<file path="src/rtl/char_ram_arbiter_pkg.sv">
// Shared widths, grant/read-FSM encodings and the write-buffer entry type
// for the character RAM arbiter.
package char_ram_arbiter_pkg;

    localparam int ADDR_W = 13;
    localparam int DATA_W = 7;
    localparam logic [ADDR_W-1:0] CHARS = 13'd4800;

    typedef enum logic [1:0] {
        GNT_IDLE,
        GNT_VGA,
        GNT_CPURD,
        GNT_WR
    } grant_e;

    typedef enum logic [1:0] {
        RD_IDLE,
        RD_PEND,
        RD_ISSUED,
        RD_WAIT
    } rd_state_e;

    typedef struct packed {
        logic [ADDR_W-1:0] addr;
        logic [DATA_W-1:0] data;
    } fifo_entry_t;

    function automatic logic addr_oob(input logic [ADDR_W-1:0] addr);
        return addr >= CHARS;
    endfunction

endpackage

</file>
<file path="src/rtl/char_ram_arbiter_wr_fifo.sv">
// Synchronous write buffer for CPU character writes; a push into a full
// buffer is only honoured when a pop happens in the same cycle.
module char_wr_fifo
    import char_ram_arbiter_pkg::*;
#(
    parameter int DEPTH = 4,
    localparam int PTR_W = $clog2(DEPTH),
    localparam int CNT_W = PTR_W + 1
) (
    input  logic              clk_sys,
    input  logic              clr,
    input  logic              push_i,
    input  logic              pop_i,
    input  fifo_entry_t       wdata_i,
    output fifo_entry_t       rdata_o,
    output logic              full_o,
    output logic              empty_o,
    output logic [CNT_W-1:0]  count_o
);

    fifo_entry_t            mem_q [DEPTH];
    logic [PTR_W-1:0]       wr_ptr_q;
    logic [PTR_W-1:0]       rd_ptr_q;
    logic [CNT_W-1:0]       count_q;
    logic                   do_push;
    logic                   do_pop;

    assign full_o  = (count_q == CNT_W'(DEPTH));
    assign empty_o = (count_q == '0);
    assign count_o = count_q;
    assign rdata_o = mem_q[rd_ptr_q];

    assign do_pop  = pop_i && !empty_o;
    assign do_push = push_i && (!full_o || do_pop);

    // NOTE: sequential state uses non-blocking assignments so every flop
    // samples pre-edge values regardless of statement order.
    always_ff @(posedge clk_sys or posedge clr) begin
        if (clr) begin
            wr_ptr_q <= '0;
            rd_ptr_q <= '0;
            count_q  <= '0;
        end else begin
            if (do_push) wr_ptr_q <= wr_ptr_q + PTR_W'(1);
            if (do_pop)  rd_ptr_q <= rd_ptr_q + PTR_W'(1);
            unique case ({do_push, do_pop})
                2'b10:   count_q <= count_q + CNT_W'(1);
                2'b01:   count_q <= count_q - CNT_W'(1);
                default: ;
            endcase
        end
    end

    // NOTE: storage is not reset; an empty count makes stale entries unreachable.
    always_ff @(posedge clk_sys) begin
        if (do_push) mem_q[wr_ptr_q] <= do_push ? wdata_i : mem_q[wr_ptr_q];
    end

endmodule

</file>
<file path="src/rtl/char_ram_arbiter.sv">
// Single-port character RAM arbiter: VGA reads win, CPU writes are buffered and
// drained in idle slots. Optional address checking under CHAR_ARB_BOUNDS_EN.
module char_ram_arbiter
    import char_ram_arbiter_pkg::*;
#(
    parameter int FIFO_DEPTH = 4
) (
    input  logic              clk_sys,
    input  logic              clr,
    input  logic              vga_req,
    input  logic [ADDR_W-1:0] vga_addr,
    output logic [DATA_W-1:0] vga_data,
    output logic              vga_valid,
    input  logic              cpu_we,
    input  logic              cpu_re,
    input  logic [ADDR_W-1:0] cpu_addr,
    input  logic [DATA_W-1:0] cpu_wdata,
    output logic [DATA_W-1:0] cpu_rdata,
    output logic              cpu_rvalid,
    output logic              cpu_busy,
    output logic              cpu_wfull,
    output logic              wr_overflow,
    output logic [ADDR_W-1:0] ram_addr,
    output logic              ram_we,
    output logic [DATA_W-1:0] ram_wdata,
    input  logic [DATA_W-1:0] ram_rdata
);

    localparam int CNT_W = $clog2(FIFO_DEPTH) + 1;

    grant_e            grant;
    rd_state_e         rd_state_q;
    fifo_entry_t       push_entry;
    fifo_entry_t       head;
    logic              fifo_full;
    logic              fifo_empty;
    logic [CNT_W-1:0]  fifo_count;
    logic              wr_in_range;
    logic              rd_oob_in;
    logic              vga_oob_in;
    logic              push_req;
    logic              push;
    logic              pop;
    logic              overflow_d;
    logic              overflow_q;

    logic [ADDR_W-1:0] ram_addr_q;
    logic              ram_we_q;
    logic [DATA_W-1:0] ram_wdata_q;
    logic              vga_p1_q, vga_p2_q;
    logic              vga_oob1_q, vga_oob2_q;
    logic              vga_valid_q;
    logic [DATA_W-1:0] vga_data_q;
    logic [ADDR_W-1:0] rd_addr_q;
    logic              rd_oob_q;
    logic              cpu_busy_q;
    logic              cpu_rvalid_q;
    logic [DATA_W-1:0] cpu_rdata_q;

`ifdef CHAR_ARB_BOUNDS_EN
    assign wr_in_range = !addr_oob(cpu_addr);
    assign rd_oob_in   = addr_oob(cpu_addr);
    assign vga_oob_in  = addr_oob(vga_addr);
`else
    assign wr_in_range = 1'b1;
    assign rd_oob_in   = 1'b0;
    assign vga_oob_in  = 1'b0;
`endif

    // NOTE: every always_comb output gets a default first so no latch is inferred.
    always_comb begin
        grant = GNT_IDLE;
        if (vga_req)
            grant = GNT_VGA;
        else if (rd_state_q == RD_PEND && !rd_oob_q && fifo_empty)
            grant = GNT_CPURD;
        else if (!fifo_empty)
            grant = GNT_WR;
    end

    assign pop        = (grant == GNT_WR);
    assign push_req   = cpu_we && wr_in_range;
    assign push       = push_req && (!fifo_full || pop);
    assign overflow_d = overflow_q | (push_req & fifo_full & ~pop);
    assign push_entry = '{addr: cpu_addr, data: cpu_wdata};

    char_wr_fifo #(.DEPTH(FIFO_DEPTH)) u_wr_fifo (
        .clk_sys (clk_sys),
        .clr     (clr),
        .push_i  (push),
        .pop_i   (pop),
        .wdata_i (push_entry),
        .rdata_o (head),
        .full_o  (fifo_full),
        .empty_o (fifo_empty),
        .count_o (fifo_count)
    );

    // RAM port registers plus the two-stage VGA valid pipeline that matches RAM latency.
    always_ff @(posedge clk_sys or posedge clr) begin
        if (clr) begin
            ram_addr_q  <= '0;
            ram_we_q    <= 1'b0;
            ram_wdata_q <= '0;
            vga_p1_q    <= 1'b0;
            vga_p2_q    <= 1'b0;
            vga_oob1_q  <= 1'b0;
            vga_oob2_q  <= 1'b0;
            vga_valid_q <= 1'b0;
            vga_data_q  <= '0;
            overflow_q  <= 1'b0;
        end else begin
            ram_we_q <= 1'b0;
            unique case (grant)
                GNT_VGA:   ram_addr_q <= vga_addr;
                GNT_CPURD: ram_addr_q <= rd_addr_q;
                GNT_WR: begin
                    ram_addr_q  <= head.addr;
                    ram_wdata_q <= head.data;
                    ram_we_q    <= 1'b1;
                end
                default: ;
            endcase
            vga_p1_q    <= (grant == GNT_VGA);
            vga_oob1_q  <= vga_oob_in;
            vga_p2_q    <= vga_p1_q;
            vga_oob2_q  <= vga_oob1_q;
            vga_valid_q <= vga_p2_q;
            if (vga_p2_q) vga_data_q <= vga_oob2_q ? '0 : ram_rdata;
            overflow_q  <= overflow_d;
        end
    end

    // CPU read FSM; ISSUED/WAIT track the RAM address and data cycles of the granted slot.
    always_ff @(posedge clk_sys or posedge clr) begin
        if (clr) begin
            rd_state_q   <= RD_IDLE;
            rd_addr_q    <= '0;
            rd_oob_q     <= 1'b0;
            cpu_busy_q   <= 1'b0;
            cpu_rvalid_q <= 1'b0;
            cpu_rdata_q  <= '0;
        end else begin
            cpu_rvalid_q <= 1'b0;
            unique case (rd_state_q)
                RD_IDLE: begin
                    if (cpu_re) begin
                        rd_state_q <= RD_PEND;
                        rd_addr_q  <= cpu_addr;
                        rd_oob_q   <= rd_oob_in;
                        cpu_busy_q <= 1'b1;
                    end
                end
                RD_PEND: begin
                    if (grant == GNT_CPURD || rd_oob_q) rd_state_q <= RD_ISSUED;
                end
                RD_ISSUED: rd_state_q <= RD_WAIT;
                RD_WAIT: begin
                    rd_state_q   <= RD_IDLE;
                    cpu_busy_q   <= 1'b0;
                    cpu_rvalid_q <= 1'b1;
                    cpu_rdata_q  <= rd_oob_q ? '0 : ram_rdata;
                end
                default: rd_state_q <= RD_IDLE;
            endcase
        end
    end

    assign ram_addr    = ram_addr_q;
    assign ram_we      = ram_we_q;
    assign ram_wdata   = ram_wdata_q;
    assign vga_data    = vga_data_q;
    assign vga_valid   = vga_valid_q;
    assign cpu_rdata   = cpu_rdata_q;
    assign cpu_rvalid  = cpu_rvalid_q;
    assign cpu_busy    = cpu_busy_q;
    assign cpu_wfull   = (fifo_count == CNT_W'(FIFO_DEPTH));
    assign wr_overflow = overflow_q;

endmodule

</file>
<file path="config.mk">
export PLATFORM = ihp-sg13g2
export DESIGN_NAME = char_ram_arbiter
export DESIGN_NICKNAME = d
export VERILOG_FILES = /design/src/rtl/char_ram_arbiter_pkg.sv /design/src/rtl/char_ram_arbiter_wr_fifo.sv /design/src/rtl/char_ram_arbiter.sv
export SDC_FILE = /design/constraint.sdc
export NUM_CORES = 1
export LEC_CHECK = 0
export BUFFER_PORTS_ARGS = -buffer_cell sg13g2_buf_2
export CORE_MARGIN = 22
export CORE_UTILIZATION = 36
export CTS_CLUSTER_SIZE = 8
export DETAILED_ROUTE_END_ITERATION = 16
export PLACE_DENSITY = 0.69
export RECOVER_POWER = 50
export SETUP_SLACK_MARGIN = 0.5
export SLEW_MARGIN = 20
export SYNTH_ARGS = -nofsm -noshare
export SYNTH_HDL_FRONTEND = slang
export SYNTH_HIERARCHICAL = 1
export SYNTH_SLANG_ARGS = --single-unit
</file>
<file path="constraint.sdc">
create_clock -name clk_sys -period 1.7 [get_ports clk_sys]
set_clock_uncertainty 0.2 [all_clocks]
set_input_delay 0.34 -clock clk_sys [delete_from_list [all_inputs] [get_ports clk_sys]]
set_output_delay 0.34 -clock clk_sys [all_outputs]
set_load 0.02 [all_outputs]
</file>
---- After elaboration in Yosys (flattened, before gate mapping) ----
Memories as Yosys holds them, arrays and structs flattened.
Index checks and enable logic that the tools add are counted.
cells by class
  add/sub/neg operators ................... 4
  $mul .................................... 0
  divide/modulo/power cells ............... 0
  magnitude comparators ................... 0
  eq/ne operators ......................... 12
  shift-type cells ........................ 0
  muxes and demuxes ....................... 15
  bitwise operators ....................... 4
  reduce and logical (&&, ||, !) cells .... 17
operators with widths
  kind                   count
  $pmux W13 S3           1
  $mux W20               1
  $eq A2 B2 Y1 const B   5
  $mux W2                5
  $pmux W2 S4            1
  $reduce_and A2 Y1      4
  $eq A2 B1 Y1 const B   3
  $pmux W3 S2            1
  $mux W1                5
  $add A2 B1 Y2 const B  2
  $logic_and A1 B1 Y1    4
  $reduce_bool A2 Y1     2
  $add A3 B1 Y3 const B  1
  $eq A3 B3 Y1 const B   1
  $logic_not A3 Y1       1
  $reduce_bool A3 Y1     1
  $sub A3 B1 Y3 const B  1
  $and A1 B1 Y1          2
  $logic_not A1 Y1       2
  $logic_not A2 Y1       1
  $logic_or A1 B1 Y1     2
  $ne A2 B1 Y1 const B   1
  $ne A2 B2 Y1 const B   1
  $pmux W1 S2            1
  3 further kinds        3
storage, ports and cells
  register bits ........................... 63
  bits in latches ......................... 0
  RAM bits ................................ 80
  bits in read-only memories .............. 0
  input bits .............................. 45
  memories kept ........................... 1
memories
  memory           depth  width  rd ports  clocked after Yosys merged registers in  write ports  line                            RTL
  u_wr_fifo.mem_q  4      20     1         0                                        1            char_ram_arbiter_wr_fifo.sv:21  fifo_entry_t mem_q [DEPTH];

---- Depth between registers and ports, before layout ----
Gate-level depths: netlist (run 1).
  word-level depth ........................ 11
  depth in mapped cells ................... 11

---- Cells and area by module ----
The synthesis (run 1) kept the hierarchy.
by module, submodules not included
  module            times used  cells an instance  area each (um^2)  seq. area each (um^2)
  char_wr_fifo      1           241                7112.4            4262.0
  char_ram_arbiter  1           186                4242.1            2743.4

---- Least setup slack after synthesis (run 1) ----
No wires, ideal clock.
  path kind ............................... reg-to-reg
  from .................................... register u_wr_fifo.count_q[2] (netlist: u_wr_fifo/count_o[2])
  to ...................................... memory u_wr_fifo/mem_q[0][0] (netlist bit)
  setup time .............................. 0.122 ns
  arrival time ............................ 1.345 ns
  required time ........................... 1.378 ns
  path slack .............................. 0.033 ns
  cell stages (with the launch flop) ...... 9
  period minus slack after synthesis ...... 1.667 ns
  path through ............................ dfrbpq_1 -> nor3_1 -> or2_1 -> buf_2 -> inv_2 -> or3_2 -> nand4_1 -> buf_4 -> mux2_1
between the ends
  word-level cells in the longest chain between the ends .. 11
RTL lines
  what                                                       line                                                    RTL
  start, declared                                            char_ram_arbiter_wr_fifo.sv:24                          logic [CNT_W-1:0] count_q;
  start signal, assigned                                     char_ram_arbiter_wr_fifo.sv:47                          2'b10: count_q <= count_q + CNT_W'(1);
  start signal, assigned                                     char_ram_arbiter_wr_fifo.sv:48                          2'b01: count_q <= count_q - CNT_W'(1);
  $logic_not A3 Y1 *                                         char_ram_arbiter_wr_fifo.sv:29                          assign empty_o = (count_q == '0);
  net fifo_empty                                             char_ram_arbiter.sv:36                                  logic fifo_empty;
  $mux W2 or $logic_and A1 B1 Y1 (tied branches)             char_ram_arbiter.sv:77, char_ram_arbiter.sv:75
  $mux W2 *                                                  char_ram_arbiter.sv:75                                  else if (rd_state_q == RD_PEND && !rd_oob_q && fifo_empty)
  $mux W2 *                                                  char_ram_arbiter.sv:73                                  if (vga_req)
  $eq A2 B2 Y1 *                                             char_ram_arbiter.sv:81                                  assign pop = (grant == GNT_WR);
  net pop                                                    char_ram_arbiter.sv:43                                  logic pop;
  $logic_or A1 B1 Y1 or $logic_and A1 B1 Y1 (tied branches)  char_ram_arbiter.sv:83, char_ram_arbiter_wr_fifo.sv:33
  $logic_and A1 B1 Y1 or $logic_or A1 B1 Y1 (tied branches)  char_ram_arbiter.sv:83, char_ram_arbiter_wr_fifo.sv:34
  $logic_and A1 B1 Y1 *                                      char_ram_arbiter_wr_fifo.sv:34                          assign do_push = push_i && (!full_o || do_pop);
  $mux W1 (2 in a row)                                       char_ram_arbiter_wr_fifo.sv:56                          if (do_push) mem_q[wr_ptr_q] <= do_push ? wdata_i : mem_q[wr_ptr_q];
  $reduce_and A2 Y1 (no line) *                              --
  end, declared                                              char_ram_arbiter_wr_fifo.sv:21
Mark *: on every way through the listed nets, which the timed path passes. The rest lies on a longest branch.

---- Final worst setup path (run 1) ----
  from .................................... register u_wr_fifo.count_q[1] (netlist: u_wr_fifo/count_o[1])
  to ...................................... memory u_wr_fifo/mem_q[0][12] (netlist bit)
Same word-level chain as after synthesis.

==> flow_summary_export.csv, run 1 <==
group,metric,value,unit
timing,setup_slack,0.1507,ns
finish,fillers,1579,
die,io_pins,85,
finish,synthToLayoutAreaGrowth,41.79,%
power,peakVddDrop,0.008144,V
place,gp_congestion,0.5156,
clocking,clkSinkCount,143,
clocking,clk_pin_slew,0.03,ns
timing,finalHoldViolCount,0,
detailed_routing,remaining_drc_errors,0,
die,die_w,221.6,um
detailed_routing,wl_per_cell,29.76,um
setup_path,cp-start-kind,"flip-flop",
power,p_per_area,991.9,nW/um2
power,power_switching,3.489,mW
setup_path,crit_type,"reg -> reg",
die,die_y,221.6,um
setup_path,path_max_fanout,6,
detailed_routing,wl_metal4,320,um
die,rows,46,
yosys,netlist.area_leader.share,61.70,%
clocking,htree_levels,5,
yosys,synth_area_leaders,"dfrbpq_1, mux2_1, mux4_1, inv_1, a221oi_1",
power,p_int,12.48,mW
clocking,cts_root_buffer,"buf_8",
job,cap_violations,0,
detailed_routing,wl_metal3,9568,um
power,p_clk_share,25.1,%
yosys,yosysUniqueCellTypes,31,
global_routing,grt_overflow_total,0,
timing,whs,0.01243,ns
power,swShare,21.85,%
outcome,violations,"fanout limit",
setup_path,r2r_cells,9,
global_routing,grt_max_degree,17,
timing,drv_slew,0,
setup_path,r2r_start,"u_wr_fifo/count_o[1]",
die,initial_core_util,36.87,%
setup_path,ff2ff_setup_slack,0.15,ns
timing,finalCritPeriodShare,91.14,%
yosys,synth_area_leader_cell,"dfrbpq_1",
power,p_leak,1077,nW
place,port_buffers,84,
yosys,synthesis.area,11350,um2
timing,setup_viol,0,
clocking,cts_buffers,49,
yosys,synthCells,427,
die,die_area,49100,um2
die,n_tap_cell,0,
detailed_routing,via_per_inst,5.592,
yosys,yosysMostFrequentCell,"dfrbpq_1",
clocking,cts_tree,"done",
clocking,clk_path_buf_depth,3,
clocking,clkLatencyLatePin,0.37,ns
yosys,ys_seq_area_share,61.70,%
power,power_frac_seq,46.6,%
power,pwr-share-comb,28.2,%
global_routing,grt_pass1_vias,4701,
detailed_routing,drtIter0Drc,170,
outcome,status,"finished, violations left",
finish,num_antenna_cells,0,
min_path,hp-class,"in -> reg",
yosys,yosys-top-cells-count,"dfrbpq_1, mux2_1, inv_1",
timing,slew_headroom,86.28,%
setup_path,worstPathArrival,1.59,ns
global_routing,grt_antenna_before_repair,0,
setup_path,cp-end-kind,"flip-flop",
finish,multi_input_area,3818,um2
yosys,yosys_warnings,4,
die,core,30800,um2
timing,drv_fanout,1,
global_routing,grtUsageTotal,6.126,%
finish,drive_above_1_share,25.92,%
detailed_routing,postRouteAntennaNets,0,
yosys,syn_avg_cell_area,26.59,um2
place,dpl.hpwl,15710,um
yosys,synthFlopType,"dfrbpq_1",
detailed_routing,num_vias,4250,
detailed_routing,drt-metal2-wl,12730,um
finish,layout.nets,792,
timing,rsz0062_at_grt,"true",
setup_path,crit_start,"u_wr_fifo/count_o[1]",
place,dp_slack,0.05072,ns
detailed_routing,firstDrtPassIters,6,
detailed_routing,routed_wl,22620,um
timing,tightest_slew,0.3441,ns
setup_path,crit_end,"u_wr_fifo/mem_q[0][12]",
setup_path,r2r-end,"u_wr_fifo/mem_q[0][12]",
timing,min_period,1.549,ns
yosys,synth-seq-cells,143,
setup_path,required,1.75,ns
global_routing,grt_pass1_wl,33960,um
finish,regArea,7038,um2
timing,fmax,0.6454,GHz
timing,setup_tns,0,ns
==> layer usage <==
layer	share of wire (%)	up-vias	track usage, %
Metal1	-	2241	-
Metal2	56	1953	15.92
Metal3	42	56	9.331
Metal4	1.4	0	0
Metal5	0	-	0
==> power groups by stage <==
| stage | combinational [mW] | clock (mW) | sequential, mW |
|---|---|---|---|
| finish | 4.51 | 4.01 | 7.45 |
| global route | 4.83 | 4.21 | 7.57 |
| CTS | 4.30 | 4.02 | 7.51 |
| detailed placement | 3.51 | 0 | 7.39 |
| global placement | 3.42 | 0 | 7.34 |
| floorplan | 2.56 | 0 | 7.38 |
==> timing repair <==
item / CTS / global route
hold endpoints to repair: 62 / 2
setup endpoints to repair: 151 / 148
pin swaps: 12 / 14
setup buffers: 32 / 27
hold buffers: 24 / 2
gates resized for setup: 116 / 24
==> cells in the final DEF, fill, tap and decap left out, types with 13 or more instances in the layout <==
cell type and instances:
buf_2 52, dfrbpq_1 125, buf_16 17, a221oi_1 13, nand2b_1 16, o21ai_1 20
mux4_1 20, dlygate4sd3_1 26, tiehi 80, dfrbpq_2 18, buf_8 89, inv_1 50
mux2_1 114, buf_1 73
==> critical path: stages (launching register included) <==
cell,delay (ns)
dfrbpq_2,0.19
nor3_1,0.13
or2_1,0.13
buf_4,0.10
inv_4,0.02
or3_2,0.20
nand4_1,0.08
buf_4,0.13
buf_2,0.09
mux2_1,0.16
==> cell families after synthesis <==
group                  count (synthesis)  share of synthesized area (%)
buffers and inverters                 60                          4.858
AO/OA/AOI/OAI                         39                          3.771
flip-flops                           143                          61.70
multiplexers                         134                          24.93
AND/OR/NAND/NOR                       45                          4.043
XOR/XNOR                               5                         0.6392
other                                  1                        0.06392
==> how the worst min path moves through the flow <==
| stage | to | start | cells after the start |
|---|---|---|---|
| after floorplan | vga_p2_q | vga_p1_q | 0 |
| after global placement | vga_p2_q | vga_p1_q | 0 |
| after detailed placement | vga_p2_q | vga_p1_q | 0 |
| after CTS | ram_addr[10] | vga_addr[10] | 4 |
| after global routing | rd_addr_q[9] | cpu_addr[9] | 2 |
| final | rd_addr_q[9] | cpu_addr[9] | 2 |
==> cell type report <==
class	instances	area share, %
inverter	37	1.319
clock buffer	49	9.343
clock inverter	15	0.5072
tie	80	3.606
multi-input combinational	223	23.71
sequential	143	43.72
timing repair buffer	213	17.80
==> state kept, by name, indices dropped and copies added (netlist names) <==
name and flops:
ram_wdata 7, cpu_rvalid 1, vga_data 7, rd_addr_q 13, vga_p1_q 1, ram_we 1, vga_p2_q 1, cpu_rdata 7
u_wr_fifo/mem_q 80, cpu_busy 1, wr_overflow 1, vga_valid 1, u_wr_fifo/rd_ptr_q 2, u_wr_fifo/wr_ptr_q 2, rd_state_q 2, ram_addr 13
u_wr_fifo/count_o 3
==> metrics by stage <==
| step | util [%] | cells | instance area [um2] | total power [mW] |
|---|---|---|---|---|
| global placement | 41.53 | 611 | 12790 | 10.77 |
| floorplan | - | 506 | 12030 | 9.943 |
| finish | 52.27 | 760 | 16100 | 15.97 |
| CTS | 51.40 | 731 | 15830 | 15.84 |
| global route | 52.27 | 760 | 16100 | 16.61 |
| detailed placement | 41.53 | 611 | 12790 | 10.90 |
(Power assumes the default switching activity.)
==> run 2, diff against run 1 <==
--- a/config.mk
+++ b/config.mk
@@ -8,6 +8,7 @@
 export BUFFER_PORTS_ARGS = -buffer_cell sg13g2_buf_2
 export CORE_MARGIN = 22
 export CORE_UTILIZATION = 36
+export CTS_BUF_LIST = sg13g2_buf_8 sg13g2_buf_16
 export CTS_CLUSTER_SIZE = 8
 export DETAILED_ROUTE_END_ITERATION = 16
 export PLACE_DENSITY = 0.69
@@ -16,5 +17,4 @@
 export SLEW_MARGIN = 20
 export SYNTH_ARGS = -nofsm -noshare
 export SYNTH_HDL_FRONTEND = slang
-export SYNTH_HIERARCHICAL = 1
 export SYNTH_SLANG_ARGS = --single-unit
==> flow_summary_export.csv, run 2 <==
group,metric,value,unit
setup_path,worstPathArrival,1.42,ns
yosys,synthFlopType,"dfrbpq_1",
yosys,yosys_warnings,1,
clocking,cts_tree,"done",
power,p_int,12.85,mW
yosys,netlist.area_leader.share,61.43,%
power,p_leak,1053,nW
clocking,clkSinkCount,143,
global_routing,grtUsageTotal,6.446,%
detailed_routing,wl_metal3,9753,um
detailed_routing,wl_metal4,542,um
yosys,synth_area_leaders,"dfrbpq_1, mux2_1, mux4_1, a21oi_1, nand2b_1",
setup_path,path_max_fanout,7,
finish,layout.nets,817,
die,initial_core_util,36.93,%
die,die_area,49280,um2
power,peakVddDrop,0.01314,V
detailed_routing,routed_wl,23410,um
place,port_buffers,84,
place,dp.cells,608,
detailed_routing,wl_per_cell,29.82,um
clocking,clk_pin_slew,0.03,ns
detailed_routing,firstDrtPassIters,4,
finish,multi_input_area,3926,um2
timing,min_period,1.374,ns
clocking,cts_buffers,49,
yosys,syn_avg_cell_area,26.77,um2
yosys,yosys-top-cells-count,"dfrbpq_1, mux2_1, inv_1",
min_path,min_path_cells,2,
die,n_tap_cell,0,
power,power_frac_seq,45.3,%
yosys,yosysMostFrequentCell,"dfrbpq_1",
setup_path,cp-end-kind,"flip-flop",
power,power_switching,3.550,mW
finish,final_cell_mix,"mux2_1, dfrbpq_1, buf_8, tiehi, buf_1",
yosys,synth-seq-cells,143,
detailed_routing,postRouteAntennaNets,0,
global_routing,grt_overflow_total,0,
power,p_clk_share,24.5,%
yosys,yosysUniqueCellTypes,31,
global_routing,grt_pass1_wl,35320,um
setup_path,ff2ff_setup_slack,0.33,ns
clocking,clk_path_buf_depth,3,
timing,slew_headroom,85.54,%
yosys,synth_area_leader_cell,"dfrbpq_1",
finish,synthToLayoutAreaGrowth,48.15,%
outcome,status,"finished, violations left",
timing,drv_slew,0,
die,die_w,222.0,um
setup_path,crit_type,"reg -> reg",
job,cap_violations,0,
finish,top_register,"u_wr_fifo.mem_q",
min_path,hold_end,"u_wr_fifo.mem_q[0][13]",
detailed_routing,drtIter0Drc,163,
power,pwr-share-comb,30.1,%
global_routing,grt_antenna_before_repair,0,
finish,drive_above_1_share,25.99,%
die,core,30880,um2
finish,regArea,7042,um2
setup_path,r2r-end,"ram_wdata[0]",
finish,stdcell_count,785,
clocking,htree_levels,5,
setup_path,r2r_cells,10,
timing,finalCritPeriodShare,80.85,%
timing,drv_fanout,1,
timing,fmax,0.7276,GHz
global_routing,grt_max_degree,17,
global_routing,grt_pass1_vias,4672,
detailed_routing,drt-metal2-wl,13110,um
clocking,clkLatencyLatePin,0.37,ns
die,die_y,222.0,um
place,placed_cell_area,12860,um2
finish,largest_reg_flops,80,
place,dpl.hpwl,16120,um
power,p_per_area,971.1,nW/um2
yosys,ys_seq_area_share,61.43,%
outcome,violations,"fanout limit",
detailed_routing,remaining_drc_errors,0,
die,rows,46,
min_path,hp-start,"cpu_addr[6]",
place,gp_congestion,0.5040,
min_path,hp-class,"in -> reg",
timing,tightest_slew,0.3626,ns
finish,fillers,1548,
setup_path,r2r_start,"u_wr_fifo.count_o[1]",
yosys,synthesis.area,11400,um2
detailed_routing,via_per_inst,5.452,
yosys,synthCells,426,
power,swShare,21.64,%
timing,setup_tns,0,ns
detailed_routing,num_vias,4280,
finish,final_common_cell,"mux2_1",
timing,finalHoldViolCount,0,
setup_path,cp-start-kind,"flip-flop",
die,io_pins,85,
clocking,cts_root_buffer,"buf_8",
finish,fin_area,16890,um2
finish,num_antenna_cells,0,
timing,rsz0062_at_grt,"true",
setup_path,required,1.75,ns
timing,setup_viol,0,
run 2: kinds of logic (layout without fill, tap and decap cells):
family | after synthesis | after routing | share of synthesized area, %
multiplexers | 147 | 147 | 26.89
flip-flops | 143 | 143 | 61.43
buffers and inverters | 47 | 327 | 4.105
AND/OR/NAND/NOR | 44 | 44 | 3.612
AO/OA/AOI/OAI | 39 | 39 | 3.261
other | 1 | 80 | 0.06364
XOR/XNOR | 5 | 5 | 0.6364
run 2: per-layer routing:
| layer | GRT usage (%) | part of all wire (%) |
|---|---|---|
| Metal2 | 16.72 | 56 |
| Metal3 | 9.712 | 42 |
| Metal4 | 0.1729 | 2.3 |
| Metal5 | 0 | 0 |
run 2: layout make-up:
class                           count  area share (%)
Inverter                           21          0.6766
Clock buffer                       49           8.903
Clock inverter                     15          0.4833
Tie cell                           80           3.437
Timing Repair Buffer              242           21.58
Sequential cell                   143           41.68
Multi-Input combinational cell    235           23.24
run 2: power by group through the flow:
stage	sequential (mW)	combinational, mW	clock (mW)
2_1_floorplan	7.34	2.60	0
3_3_place_gp	7.32	3.54	0
3_5_place_dp	7.38	3.62	0
4_1_cts	7.50	4.82	4.06
5_1_grt	7.56	5.28	4.23
6_report	7.44	4.94	4.03
run 2: metrics by stage:
| step | utilization, % | power [mW] | hold WS [ns] | setup slack [ns] |
|---|---|---|---|---|
| after floorplan | - | 9.940 | -0.01642 | 0.5014 |
| after global placement | 41.65 | 10.86 | -0.01524 | 0.1058 |
| after detailed placement | 41.65 | 11.00 | -0.01468 | 0.09451 |
| after CTS | 53.89 | 16.38 | 0.0008272 | 0.3395 |
| after global routing | 54.71 | 17.08 | 0.002844 | 0.2398 |
| final | 54.71 | 16.41 | 0.01404 | 0.3256 |
run 2: repair_timing:
| action | in CTS | in global routing |
|---|---|---|
| hold endpoints to repair | 90 | 10 |
| setup endpoints to repair | 149 | 151 |
| pin swaps | 8 | 3 |
| hold buffers | 35 | 4 |
| gates cloned | 0 | 0 |
| resized for setup | 133 | 9 |
| setup buffers | 51 | 23 |
run 2: critical path: stages (launching register included):
cell      delay (ns)
dfrbpq_1        0.19
nor2_2          0.04
buf_2           0.08
buf_1           0.08
buf_1           0.07
buf_1           0.08
a21oi_2         0.11
buf_8           0.11
buf_8           0.07
buf_16          0.07
mux2_1          0.15
run 2: worst max-delay path by stage:
| stage | from | endpoint | slack (ns) |
|---|---|---|---|
| after detailed placement | cpu_we | u_wr_fifo.mem_q[1][12] | 0.09 |
| after floorplan | u_wr_fifo.count_o[1] | u_wr_fifo.mem_q[0][0] | 0.50 |
| after global routing | u_wr_fifo.count_o[1] | ram_wdata[3] | 0.24 |
| after global placement | cpu_we | u_wr_fifo.mem_q[1][1] | 0.11 |
| after CTS | u_wr_fifo.count_o[1] | cpu_wfull | 0.34 |
| final | u_wr_fifo.count_o[1] | ram_wdata[0] | 0.33 |
==> run 3, diff against run 2 <==
--- a/config.mk
+++ b/config.mk
@@ -11,7 +11,7 @@
 export CTS_BUF_LIST = sg13g2_buf_8 sg13g2_buf_16
 export CTS_CLUSTER_SIZE = 8
 export DETAILED_ROUTE_END_ITERATION = 16
-export PLACE_DENSITY = 0.69
+export PLACE_DENSITY = 0.67
 export RECOVER_POWER = 50
 export SETUP_SLACK_MARGIN = 0.5
 export SLEW_MARGIN = 20
==> constraint.sdc (replaced) <==
create_clock -name clk_sys -period 1.45 [get_ports clk_sys]
set_clock_uncertainty 0.2 [all_clocks]
set_input_delay 0.29 -clock clk_sys [delete_from_list [all_inputs] [get_ports clk_sys]]
set_output_delay 0.29 -clock clk_sys [all_outputs]
set_load 0.02 [all_outputs]
==> flow_summary_export.csv, run 3 (synthesized netlist as in run 2, its figures left out) <==
group,metric,value,unit
outcome,status,"finished, violations left",
outcome,violations,"fanout limit",
clocking,cts_tree,"done",
power,p_per_area,1133,nW/um2
place,port_buffers,84,
die,n_tap_cell,0,
finish,largest_reg_flops,80,
clocking,cts_buffers,49,
detailed_routing,routed_wl,23120,um
die,core,30880,um2
setup_path,cpMostUsedCell,"buf_1",
setup_path,crit_chain,"nor2_2, buf_2, nand3_1, buf_1, buf_1, buf_1, buf_1, buf_1, buf_2, nand3_1, xnor2_1",
timing,min_period,1.366,ns
finish,regArea,7085,um2
timing,setup_viol,0,
setup_path,cp-start-kind,"flip-flop",
die,die_area,49280,um2
place,gp_congestion,0.5325,
die,io_pins,85,
finish,stdcell_count,793,
place,dp.cells,607,
detailed_routing,postRouteAntennaNets,0,
die,die_y,222.0,um
timing,drv_fanout,1,
clocking,clkLatencyLatePin,0.38,ns
global_routing,grt_pass1_wl,35070,um
power,p_int,15.08,mW
clocking,htree_levels,5,
finish,multi_input_area,3954,um2
power,power_frac_seq,45.8,%
timing,setup_slack,0.08389,ns
finish,layout.nets,825,
clocking,cts_root_buffer,"buf_8",
clocking,clkSinkCount,143,
power,pwr-share-comb,29.8,%
setup_path,crit_family,"buffers and inverters",
timing,tightest_slew,0.3120,ns
die,rows,46,
setup_path,cp-end-kind,"flip-flop",
detailed_routing,num_vias,4378,
finish,num_antenna_cells,0,
power,peakVddDrop,0.009956,V
detailed_routing,firstDrtPassIters,4,
detailed_routing,wl_per_cell,29.16,um
die,initial_core_util,36.93,%
setup_path,critPathMaxStageDelay,0.19,ns
global_routing,grt_pass1_vias,4868,
setup_path,required,1.50,ns
setup_path,worstPathArrival,1.42,ns
power,swShare,21.50,%
finish,synthToLayoutAreaGrowth,48.62,%
timing,slew_headroom,87.56,%
finish,final_cell_mix,"mux2_1, dfrbpq_1, buf_8, tiehi, buf_1",
global_routing,grt_max_degree,17,
global_routing,grt_antenna_before_repair,0,
power,power_switching,4.129,mW
setup_path,path_buf_inv,7,
setup_path,crit_type,"reg -> reg",
detailed_routing,drtIter0Drc,122,
global_routing,grt_overflow_total,0,
finish,top_register,"u_wr_fifo.mem_q",
place,dp_slack,-0.009344,ns
timing,finalHoldViolCount,0,
place,dpl.hpwl,15880,um
timing,whs,0.06157,ns
finish,final_common_cell,"mux2_1",
min_path,hp-class,"in -> reg",
job,cap_violations,0,
finish,fillers,1505,
power,p_leak,1057,nW
power,p_clk_share,24.5,%
power,power,19.21,mW
timing,drv_slew,0,
timing,rsz0062_at_grt,"true",
clocking,clk_pin_slew,0.03,ns
global_routing,grtUsageTotal,6.352,%
finish,drive_above_1_share,29.89,%
setup_path,path_max_fanout,3,
detailed_routing,remaining_drc_errors,0,
timing,finalCritPeriodShare,94.21,%
timing,fmax,0.7320,GHz
setup_path,crit_path_top_delay_cell,"dfrbpq_2",
detailed_routing,via_per_inst,5.521,
die,die_w,222.0,um
clocking,clk_path_buf_depth,3,
[run 3: per-layer routing]
metal	global-route usage [%]	wire length (um)	share of wire, %
Metal2	16.01	12660	55
Metal5	0	0	0
Metal3	10.06	10140	44
Metal4	0	322	1.4
[run 3: worst paths after layout]
check / slack, ns / from / endpoint / depth (start not counted)
setup reg to reg: 0.08 / u_wr_fifo.count_o[1] / u_wr_fifo.wr_ptr_q[1] / 11
max in group asynchronous: 0.43 / clr / rd_addr_q[4] / 4
hold reg to reg: 0.10 / wr_overflow / wr_overflow / 1
min in group asynchronous: 0.22 / clr / vga_data[4] / 3
setup / recovery: 0.08 / u_wr_fifo.count_o[1] / u_wr_fifo.wr_ptr_q[1] / 11
hold / removal: 0.06 / vga_req / ram_addr[12] / 4
[run 3: power groups by stage]
stage | Clock (mW) | Sequential, mW | Combinational, mW
final | 4.70 | 8.79 | 5.72
after floorplan | 0 | 8.62 | 3.21
after CTS | 4.74 | 8.78 | 5.47
after detailed placement | 0 | 8.64 | 4.16
after global routing | 4.95 | 8.94 | 6.10
after global placement | 0 | 8.60 | 4.06
[run 3: cell type report]
class | count | share of cell area [%]
Inverter | 21 | 0.6852
Clock inverter | 15 | 0.4817
Multi-Input combinational cell | 235 | 23.33
Clock buffer | 49 | 8.875
Sequential cell | 143 | 41.80
Tie cell | 80 | 3.426
Timing Repair Buffer | 250 | 21.40
[run 3: metrics by stage]
stage                     util, %  setup TNS, ns  cell area, um2
after floorplan                 -              0           12180
after global placement      41.55              0           12830
after detailed placement    41.55      -0.009344           12830
after CTS                   53.84              0           16630
after global routing        54.88       -0.04566           16950
final                       54.88              0           16950
[run 3: timing repair]
item,4_1_cts,5_1_grt
setup buffers,54,23
endpoints found under the hold margin,128,1
endpoints found under the setup margin,172,162
hold buffers,44,1
pin swaps,9,25
resized for setup,141,24
[run 3: worst min-delay path: cells and delay by family]
family | cells | cell delay, ns
AOI/OAI and AO/OA | 2 | 0.12
buffers and inverters | 2 | 0.19
